==> config.mk <==
export PLATFORM = ihp-sg13g2
export DESIGN_NAME = pc_ir_unit_flat
export DESIGN_NICKNAME = d
export VERILOG_FILES = /design/src/rtl/pc_ir_if.sv /design/src/rtl/pc_ir_unit.sv /design/src/flat_wrapper.sv
export SDC_FILE = /design/constraint.sdc
export NUM_CORES = 1
export LEC_CHECK = 0
export ABC_AREA = 1
export BUFFER_PORTS_ARGS = -buffer_cell sg13g2_buf_2
export CAP_MARGIN = 20
export CELL_PAD_IN_SITES_DETAIL_PLACEMENT = 1
export CELL_PAD_IN_SITES_GLOBAL_PLACEMENT = 1
export CORE_MARGIN = 22
export CORE_UTILIZATION = 35
export DETAILED_ROUTE_END_ITERATION = 8
export PLACE_DENSITY = 0.82
export SKIP_LAST_GASP = 1
export SYNTH_ARGS = -nofsm -noshare
export SYNTH_HDL_FRONTEND = slang
export SYNTH_SLANG_ARGS = --single-unit
export TNS_END_PERCENT = 30
==> constraint.sdc <==
create_clock -name clk -period 2.9 [get_ports clk]
set_input_delay 0.29 -clock clk [delete_from_list [all_inputs] [get_ports clk]]
set_output_delay 0.29 -clock clk [all_outputs]
set_load 0.02 [all_outputs]
==> src/rtl/pc_ir_if.sv <==
// Fetch-stage bus between the control unit / memories and pc_ir_unit.
interface pc_ir_if;
    // Control and data inputs to the fetch stage
    logic        PCWre;
    logic [1:0]  PCSrc;
    logic        IRWre;
    logic [31:0] ins_in;
    logic [31:0] imm_ext;
    logic [31:0] rs_data;

    // Fetch-stage state and decoded fields
    logic [31:0] pc;
    logic [31:0] pc_plus4;
    logic [31:0] link_addr;
    logic [31:0] ir;
    logic [5:0]  opcode;
    logic [4:0]  rs;
    logic [4:0]  rt;
    logic [4:0]  rd;
    logic [4:0]  sa;
    logic [15:0] imm16;
    logic [31:0] fetch_cnt;
    logic        halted;
    logic        align_err;

    // Control unit / memory side
    modport master (
        output PCWre, PCSrc, IRWre, ins_in, imm_ext, rs_data,
        input  pc, pc_plus4, link_addr, ir, opcode, rs, rt, rd, sa, imm16,
               fetch_cnt, halted, align_err
    );

    // Fetch unit side
    modport slave (
        input  PCWre, PCSrc, IRWre, ins_in, imm_ext, rs_data,
        output pc, pc_plus4, link_addr, ir, opcode, rs, rt, rd, sa, imm16,
               fetch_cnt, halted, align_err
    );
endinterface

==> src/rtl/pc_ir_unit.sv <==
// Fetch-side datapath: program counter, next-PC mux, instruction register,
// field decode, jal link address, fetch counter, halt and alignment flags.
module pc_ir_unit #(
    parameter logic [31:0] RESET_PC = 32'h0000_0000,
    parameter logic [5:0]  HALT_OP  = 6'b111111
) (
    input  logic   clk,
    input  logic   rst,
    pc_ir_if.slave bus
);

    localparam int unsigned W = 32;

    localparam logic [1:0] SRC_SEQ    = 2'b00;
    localparam logic [1:0] SRC_BRANCH = 2'b01;
    localparam logic [1:0] SRC_JR     = 2'b10;
    localparam logic [1:0] SRC_JUMP   = 2'b11;

    logic [W-1:0] pc_q;
    logic [W-1:0] ir_q;
    logic [W-1:0] link_q;
    logic [W-1:0] cnt_q;
    logic         halted_q;
    logic         align_q;

    logic [W-1:0] pc_plus4;
    logic [W-1:0] npc;
    logic         pc_we;
    logic         ir_we;
    logic         halt_seen;

    assign pc_plus4  = pc_q + W'(4);
    assign pc_we     = bus.PCWre && !halted_q;
    assign ir_we     = bus.IRWre && !halted_q;
    assign halt_seen = (ir_q[31:26] == HALT_OP);

    // Next-PC select; all arithmetic wraps modulo 2^32
    always_comb begin
        npc = pc_plus4;
        case (bus.PCSrc)
            SRC_SEQ:    npc = pc_plus4;
            SRC_BRANCH: npc = pc_plus4 + W'(bus.imm_ext << 2);
            SRC_JR:     npc = bus.rs_data;
            SRC_JUMP:   npc = {pc_plus4[31:28], ir_q[25:0], 2'b00};
            default:    npc = pc_plus4;
        endcase
    end

    // PC register and sticky misalignment flag
    always_ff @(posedge clk or negedge rst) begin
        if (!rst) begin
            pc_q    <= RESET_PC;
            align_q <= 1'b0;
        end else if (pc_we) begin
            pc_q <= {npc[31:2], 2'b00};
            if (npc[1:0] != 2'b00) begin
                align_q <= 1'b1;
            end
        end
    end

    // Instruction register, jal link address (old pc + 4) and fetch counter
    always_ff @(posedge clk or negedge rst) begin
        if (!rst) begin
            ir_q   <= '0;
            link_q <= RESET_PC + W'(4);
            cnt_q  <= '0;
        end else if (ir_we) begin
            ir_q   <= bus.ins_in;
            link_q <= pc_plus4;
            cnt_q  <= cnt_q + W'(1);
        end
    end

    // Halt latch: set the edge after the halt opcode sits in IR, cleared only by reset
    always_ff @(posedge clk or negedge rst) begin
        if (!rst) begin
            halted_q <= 1'b0;
        end else if (halt_seen) begin
            halted_q <= 1'b1;
        end
    end

    assign bus.pc        = pc_q;
    assign bus.pc_plus4  = pc_plus4;
    assign bus.link_addr = link_q;
    assign bus.ir        = ir_q;
    assign bus.opcode    = ir_q[31:26];
    assign bus.rs        = ir_q[25:21];
    assign bus.rt        = ir_q[20:16];
    assign bus.rd        = ir_q[15:11];
    assign bus.sa        = ir_q[10:6];
    assign bus.imm16     = ir_q[15:0];
    assign bus.fetch_cnt = cnt_q;
    assign bus.halted    = halted_q;
    assign bus.align_err = align_q;

endmodule

==> src/flat_wrapper.sv <==
// flat-port wrapper written by rule: the top's interface ports become plain ports
module pc_ir_unit_flat 
#(
    parameter logic [31:0] RESET_PC = 32'h0000_0000,
    parameter logic [5:0]  HALT_OP  = 6'b111111
)
  (clk, rst, bus_PCWre, bus_PCSrc, bus_IRWre, bus_ins_in, bus_imm_ext, bus_rs_data, bus_pc, bus_pc_plus4, bus_link_addr, bus_ir, bus_opcode, bus_rs, bus_rt, bus_rd, bus_sa, bus_imm16, bus_fetch_cnt, bus_halted, bus_align_err);
  pc_ir_if bus_i ();
  input  logic clk;
  input  logic rst;
  input wire logic [$bits(bus_i.PCWre)-1:0] bus_PCWre;
  input wire logic [$bits(bus_i.PCSrc)-1:0] bus_PCSrc;
  input wire logic [$bits(bus_i.IRWre)-1:0] bus_IRWre;
  input wire logic [$bits(bus_i.ins_in)-1:0] bus_ins_in;
  input wire logic [$bits(bus_i.imm_ext)-1:0] bus_imm_ext;
  input wire logic [$bits(bus_i.rs_data)-1:0] bus_rs_data;
  output wire logic [$bits(bus_i.pc)-1:0] bus_pc;
  output wire logic [$bits(bus_i.pc_plus4)-1:0] bus_pc_plus4;
  output wire logic [$bits(bus_i.link_addr)-1:0] bus_link_addr;
  output wire logic [$bits(bus_i.ir)-1:0] bus_ir;
  output wire logic [$bits(bus_i.opcode)-1:0] bus_opcode;
  output wire logic [$bits(bus_i.rs)-1:0] bus_rs;
  output wire logic [$bits(bus_i.rt)-1:0] bus_rt;
  output wire logic [$bits(bus_i.rd)-1:0] bus_rd;
  output wire logic [$bits(bus_i.sa)-1:0] bus_sa;
  output wire logic [$bits(bus_i.imm16)-1:0] bus_imm16;
  output wire logic [$bits(bus_i.fetch_cnt)-1:0] bus_fetch_cnt;
  output wire logic [$bits(bus_i.halted)-1:0] bus_halted;
  output wire logic [$bits(bus_i.align_err)-1:0] bus_align_err;
  assign bus_i.PCWre = bus_PCWre;
  assign bus_i.PCSrc = bus_PCSrc;
  assign bus_i.IRWre = bus_IRWre;
  assign bus_i.ins_in = bus_ins_in;
  assign bus_i.imm_ext = bus_imm_ext;
  assign bus_i.rs_data = bus_rs_data;
  assign bus_pc = bus_i.pc;
  assign bus_pc_plus4 = bus_i.pc_plus4;
  assign bus_link_addr = bus_i.link_addr;
  assign bus_ir = bus_i.ir;
  assign bus_opcode = bus_i.opcode;
  assign bus_rs = bus_i.rs;
  assign bus_rt = bus_i.rt;
  assign bus_rd = bus_i.rd;
  assign bus_sa = bus_i.sa;
  assign bus_imm16 = bus_i.imm16;
  assign bus_fetch_cnt = bus_i.fetch_cnt;
  assign bus_halted = bus_i.halted;
  assign bus_align_err = bus_i.align_err;
  pc_ir_unit #(.RESET_PC(RESET_PC), .HALT_OP(HALT_OP)) u_core (.clk(clk), .rst(rst), .bus(bus_i));
endmodule
==> impl_metrics.yaml, run 1 <==
status:
  failed_checks: "max-fanout violations, negative setup slack"
  outcome: "finished, violations left"
floorplan:
  die_h_um: 239
  core_mm2: 0.0376
  die_w_um: 239
  tap_cells: 0
  num_io_pins: 306
  initial_core_util_pct: 35.5
  row_count: 51
  die_area_mm2: 0.0572
critical_path:
  cp_max_fo: 3
  worstSetupPathType: "flip-flop to output pin"
  cp-end-kind: "output pin"
  critPathLaunchType: "flip-flop"
  worstPathRequired_ns: 2.61
  ff2ff_path_depth: 35
  worstPathArrival_ns: 3.09
cells_and_area:
  fill_cells: 2702
  drive_gt1_share_pct: 33.4
  multiInputGateArea_mm2: 0.00611
  final_nets: 1512
  stdcell_count: 1411
  final_common_cell: "buf_2"
  diodes: 0
  final_cell_mix: "buf_2 (304), buf_1 (208), dfrbpq_1 (125)"
  syn_to_final_growth_pct: 42.9
  regArea_mm2: 0.00617
  final_util_pct: 50.7
  design_area_mm2: 0.0191
grt:
  grt_pass1_vias: 8278
  grt_antenna_before_repair: 0
  grt_overflow: 0
  grt_pass1_wl_um: 64800
  track_usage_pct: 10.1
  grt_max_degree: 17
routing:
  viasPerCell: 5.61
  detail_route.wl_per_cell_um: 32.0
  vias: 7910
  firstDrtPassIters: 5
  antenna_left: 0
  route.detailed.drc: 0
  drt_wl_total_um: 45100
  initialDrtViolationCount: 366
logic_synthesis:
  yosys.area.top_type_share_pct: 46.3
  synth_area_leaders: "dfrbpq_1 (46%), nand2_1 (6.0%), nor2_1 (5.4%), inv_1 (4.9%), a21oi_1 (4.4%)"
  ys_warn_count: 1
  synth_cell_types: 31
  yosysSeqAreaShare_pct: 46.3
  yosysTopAreaCell: "dfrbpq_1"
  synth_area_mm2: 0.0133
  syn_inst: 913
  avgSynthCellArea_um2: 14.6
  synth-seq-cells: 126
timing:
  fin_crit_ns: 3.38
  drv_fanout: 1
  fin_ws_ns: -0.485
  slew_violations: 0
  finClkSkew_ns: 0.00905
  finalHoldViolCount: 0
  setup_viol: 20
  fmax_mhz: 295
  holdWs_ns: 0.102
  tightestPinTransition_ns: 0.485
  rsz0062_at_grt: "true"
  relSlewSlack_pct: 80.7
  post-route-period-util_pct: 117
placement:
  dpl-instance-area_mm2: 0.0166
  place_inst: 1290
  dp_hpwl_um: 35200
  portBuffers: 297
  place_congestion: 0.604
power:
  p_clk_share_pct: 23.0
  switching_power_mw: 3.61
  power_mw: 10.1
  power_density_mw_per_mm2: 532
  p_leak_nw: 1140
  p_int_mw: 6.54
  combPwrFrac_pct: 42.1
  irDropWorstVdd_uv: 6470
  sequentialPowerShare_pct: 34.9
  p_sw_share_pct: 35.5
clock_network:
  cts-buffers-inserted: 49
  cts_tree: "done"
  cts_buffer_depth: 3
  clk_latency_ns: 0.37
  clkTransAtPathRegs_ns: 0.03
  clockRootBuffer: "buf_8"
  htree_levels: 5
  cts_hold_buf: 0
  cts_sinks: 126
flow_run:
  cap_violations: 0
min_path:
  min_path_type: "input pin to flip-flop"
  whs_path_depth: 3
-- flip-flops by register name (all words and copies together) (netlist names) --
| name | count |
|---|---|
| u_core.bus.align_err | 1 |
| u_core.bus.fetch_cnt | 32 |
| u_core.bus.halted | 1 |
| u_core.bus.ir | 32 |
| u_core.bus.link_addr | 30 |
| u_core.bus.pc | 30 |
-- cells by family (layout without fill, tap and decap cells) --
family	count (synthesis)	count (layout)	share of synthesized area, %
simple gates	327	327	20.3
buf+inv	203	696	9.72
compound gates	178	178	14.3
flops	126	126	46.3
xor+xnor	50	50	5.44
mux	28	28	3.81
other cells	1	6	0.0544
-- final timing paths --
| kind | startpoint | endpoint | slack, ns |
|---|---|---|---|
| setup / recovery | u_core.bus.pc[3]$_DFFE_PN0P_ | bus_pc_plus4[30] | -0.48 |
| hold / removal | bus_ins_in[15] | u_core.bus.ir[15]$_DFFE_PN0P_ | 0.10 |
| setup reg to reg | u_core.bus.pc[3]$_DFFE_PN0P_ | u_core.bus.pc[31]$_DFFE_PN0P_ | -0.45 |
| hold reg to reg | u_core.bus.fetch_cnt[12]$_DFFE_PN0P_ | u_core.bus.fetch_cnt[12]$_DFFE_PN0P_ | 0.28 |
| max in group asynchronous | rst | u_core.bus.link_addr[22]$_DFFE_PN0P_ | 1.94 |
| min in group asynchronous | rst | u_core.bus.link_addr[6]$_DFFE_PN0P_ | 0.21 |
-- power by group through the flow --
stage | Clock, mW | Combinational (mW) | Sequential, mW
after floorplan | 0 | 1.89 | 3.84
after global placement | 0 | 3.74 | 3.53
after detailed placement | 0 | 3.87 | 3.55
after CTS | 2.35 | 4.01 | 3.54
after global routing | 2.44 | 4.64 | 3.61
final | 2.33 | 4.27 | 3.54
-- what timing repair did --
action                                  CTS  global route
setup buffers                            48            47
pin swaps                                 8            35
gates resized for setup                  20            79
hold endpoints to repair                  0             0
endpoints found under the setup margin   20            39
-- metrics by stage --
stage | setup WS [ns] | TNS [ns]
floorplan | -0.214 | -0.795
global placement | -0.106 | -0.412
detailed placement | -0.263 | -1.80
CTS | -0.419 | -4.32
global route | -0.792 | -12.41
finish | -0.485 | -4.50
-- routing by layer --
layer | up-vias | GRT usage [%] | routed length [µm] | part of all wire (%)
Metal5 | - | 0 | 0 | 0
Metal4 | 0 | 0 | 1110 | 2.5
Metal3 | 164 | 15.2 | 18300 | 41
Metal2 | 3707 | 26.3 | 25700 | 57
Metal1 | 4039 | - | - | -
-- cell usage after synthesis --
library cell / count
xor2_1: 15
and2_1: 11
nand2b_2: 1
a21o_1: 22
nor2b_1: 21
inv_1: 121
a22oi_1: 29
buf_1: 75
nand2b_1: 13
mux2_1: 28
nor2_1: 99
nand2_1: 110
nor2b_2: 1
a221oi_1: 29
nand3b_1: 9
nand2_2: 11
xnor2_1: 35
nor3_1: 2
nor3_2: 4
nand4_1: 5
a21oi_2: 1
a21oi_1: 65
nand3_1: 27
buf_4: 1
tielo: 1
buf_8: 2
inv_2: 3
buf_2: 1
nor2_2: 13
dfrbpq_1: 126
o21ai_1: 32
-- final cells by class --
cell class | count | share of cell area, %
inverters | 124 | 3.66
clock buffers | 50 | 7.93
clock inverters | 2 | 0.0571
repair buffers | 520 | 23.7
flip-flops and latches | 126 | 32.4
multi-input cells | 583 | 32.1
tie cells | 6 | 0.229
-- worst max-delay path: stages (launching register included) --
cell and delay [ns]:
dfrbpq_1 0.18, nand4_1 0.18, nor2_2 0.12, nand2_2 0.07
nor2_2 0.10, nand2_2 0.07, nor2_2 0.10, nand2_2 0.08
nor2_2 0.08, nand2_2 0.06, nor2_2 0.08, nand4_1 0.10
buf_2 0.11, nor3_2 0.11, nand3_1 0.09, buf_4 0.10
nor2_2 0.07, nand3_1 0.13, nor2_2 0.09, inv_2 0.04
nor2_2 0.09, nand4_1 0.17, nand2b_2 0.17, buf_2 0.09
nand2_2 0.05, inv_4 0.04, buf_8 0.08, buf_16 0.07
Note: power is estimated with default switching activity, not from simulation.
==> run 2, diff against run 1 <==
- CORE_UTILIZATION: 35 -> 42
- PLACE_DENSITY: 0.82 -> 0.92
- clock period: 2.9 -> 4.1 ns (I/O delays scaled with it)
==> impl_metrics.yaml, run 2 (synthesis gave the netlist of run 1 again) <==
timing:
  slew_violations: 0
  fmax_mhz: 258
  tightestPinTransition_ns: 0.374
  relSlewSlack_pct: 85.1
  drv_fanout: 1
  finClkSkew_ns: 0.00883
  fin_crit_ns: 3.88
  finalHoldViolCount: 0
  setup_viol: 0
  finalSetupTns_ns: 0
  rsz0062_at_grt: "true"
  post-route-period-util_pct: 94.6
min_path:
  whs_path_depth: 3
  worstHoldStart: "bus_ins_in[17]"
  min_path_type: "input pin to flip-flop"
  hold_path_end: "u_core.bus.ir[17]$_DFFE_PN0P_"
routing:
  antenna_left: 0
  vias: 7522
  viasPerCell: 5.97
  initialDrtViolationCount: 513
  detail_route.wl_per_cell_um: 34.0
  wl_metal4_um: 1410
  route.detailed.drc: 0
  drt_wl_total_um: 42800
  dr_wl_metal3_um: 17800
  firstDrtPassIters: 5
  routedLengthmetal2_um: 23500
grt:
  grt_use_metal4_pct: 0.464
  grt_pass1_wl_um: 61400
  track_usage_pct: 11.2
  grt_pass1_vias: 7779
  grt-busiest-layer: "Metal2"
  metal3_usage_pct: 16.5
  grt_max_degree: 17
  grt_antenna_before_repair: 0
  grtUsagemetal2_pct: 29.6
  grt_overflow: 0
floorplan:
  die_w_um: 222
  die_area_mm2: 0.0494
  die_h_um: 222
  initial_core_util_pct: 43.2
  core_mm2: 0.0309
  tap_cells: 0
  num_io_pins: 306
  row_count: 46
critical_path:
  worstSetupPathType: "flip-flop to output pin"
  ff2ff_path_depth: 30
  reg2reg_slack_ns: 0.43
  cp-end-kind: "output pin"
  r2r_end: "u_core.bus.fetch_cnt[31]$_DFFE_PN0P_"
  worstPathRequired_ns: 3.69
  worstPathArrival_ns: 3.47
  reg2reg_from: "u_core.bus.fetch_cnt[0]$_DFFE_PN0P_"
  critPathLaunchType: "flip-flop"
  cp_max_fo: 6
placement:
  place_congestion: 0.607
  place_inst: 1192
  dpl-instance-area_mm2: 0.0159
  portBuffers: 297
  dp_hpwl_um: 33900
status:
  failed_checks: "max-fanout violations"
  outcome: "finished, violations left"
cells_and_area:
  final_nets: 1361
  stdcell_count: 1259
  final_cell_mix: "buf_2 (297), dfrbpq_1 (125), inv_1 (123)"
  drive_gt1_share_pct: 30.5
  syn_to_final_growth_pct: 31.3
  diodes: 0
  design_area_mm2: 0.0175
  final_common_cell: "buf_2"
power:
  power_density_mw_per_mm2: 386
  p_leak_nw: 819
  irDropWorstVdd_uv: 8750
clock_network:
  cts-buffers-inserted: 49
  clk_latency_ns: 0.37
  htree_levels: 5
  cts_buffer_depth: 3
  cts_sinks: 126
  clockRootBuffer: "buf_8"
  cts_tree: "done"
  clkTransAtPathRegs_ns: 0.03
flow_run:
  cap_violations: 0
==> run 2: worst max-delay path by stage <==
stage / from / slack [ns] / to / depth (start not counted)
final: u_core.bus.pc[3]$_DFFE_PN0P_ / 0.22 / bus_pc_plus4[31] / 23
after global routing: u_core.bus.pc[3]$_DFFE_PN0P_ / -0.11 / bus_pc_plus4[31] / 23
after CTS: u_core.bus.pc[2]$_DFFE_PN0P_ / 0.06 / bus_pc_plus4[31] / 23
after detailed placement: u_core.bus.pc[2]$_DFFE_PN0P_ / 0.42 / u_core.bus.pc[31]$_DFFE_PN0P_ / 31
after global placement: u_core.bus.pc[2]$_DFFE_PN0P_ / 0.58 / bus_pc_plus4[31] / 23
after floorplan: u_core.bus.pc[2]$_DFFE_PN0P_ / 0.98 / u_core.bus.pc[31]$_DFFE_PN0P_ / 32
==> run 2: critical path, cell delays in order (launching register included) <==
cell and delay [ns]:
dfrbpq_1 0.24, nand4_1 0.19, nor2_2 0.12, nand2_2 0.08, nor2_2 0.09, nand2_2 0.09, nor2_2 0.09, nand2_2 0.09
nor2_2 0.10, nand2_2 0.08, nor2_2 0.10, nand4_1 0.19, nor3_2 0.18, nand3_1 0.19, nor2_2 0.12, nand3_1 0.20
nor2_2 0.09, inv_2 0.06, nor2_2 0.09, nand4_1 0.16, nand2b_2 0.17, xor2_1 0.16, inv_1 0.10, buf_2 0.12
==> run 2: what timing repair did <==
item	4_1_cts	5_1_grt
setup endpoints to repair	1	8
gates resized for setup	0	4
cloned	0	0
hold buffers	0	0
setup buffers	1	15
pin swaps	0	7
==> run 2: where the power goes <==
part | switching, mW | internal [mW]
combinational | 1.66 | 0.929
clock | 0.484 | 1.16
sequential | 0.258 | 2.27
==> run 2: area by class of cell <==
class,count,area (µm²)
fillers,2173,13400
flip-flops and latches,126,6170
multi-input cells,583,5870
repair buffers,369,3220
clock buffers,49,1500
inverters,124,680
tie cells,6,43.5
clock inverters,2,10.9
==> run 2: per-layer routing <==
metal   vias to the layer above  part of all wire, %
Metal5                        -                    0
Metal2                     3577                   55
Metal3                      216                   42
Metal4                        0                  3.3
Metal1                     3729                    -
==> run 2: per-stage QoR <==
| stage | util, % | total power [mW] | worst slack [ns] | hold slack (ns) |
|---|---|---|---|---|
| floorplan | - | 4.06 | 0.985 | 0.268 |
| global placement | 51.3 | 4.97 | 0.583 | 0.269 |
| detailed placement | 51.3 | 5.09 | 0.417 | 0.278 |
| CTS | 56.3 | 6.76 | 0.0589 | 0.200 |
| global route | 56.7 | 7.09 | -0.114 | 0.206 |
| finish | 56.7 | 6.75 | 0.220 | 0.226 |
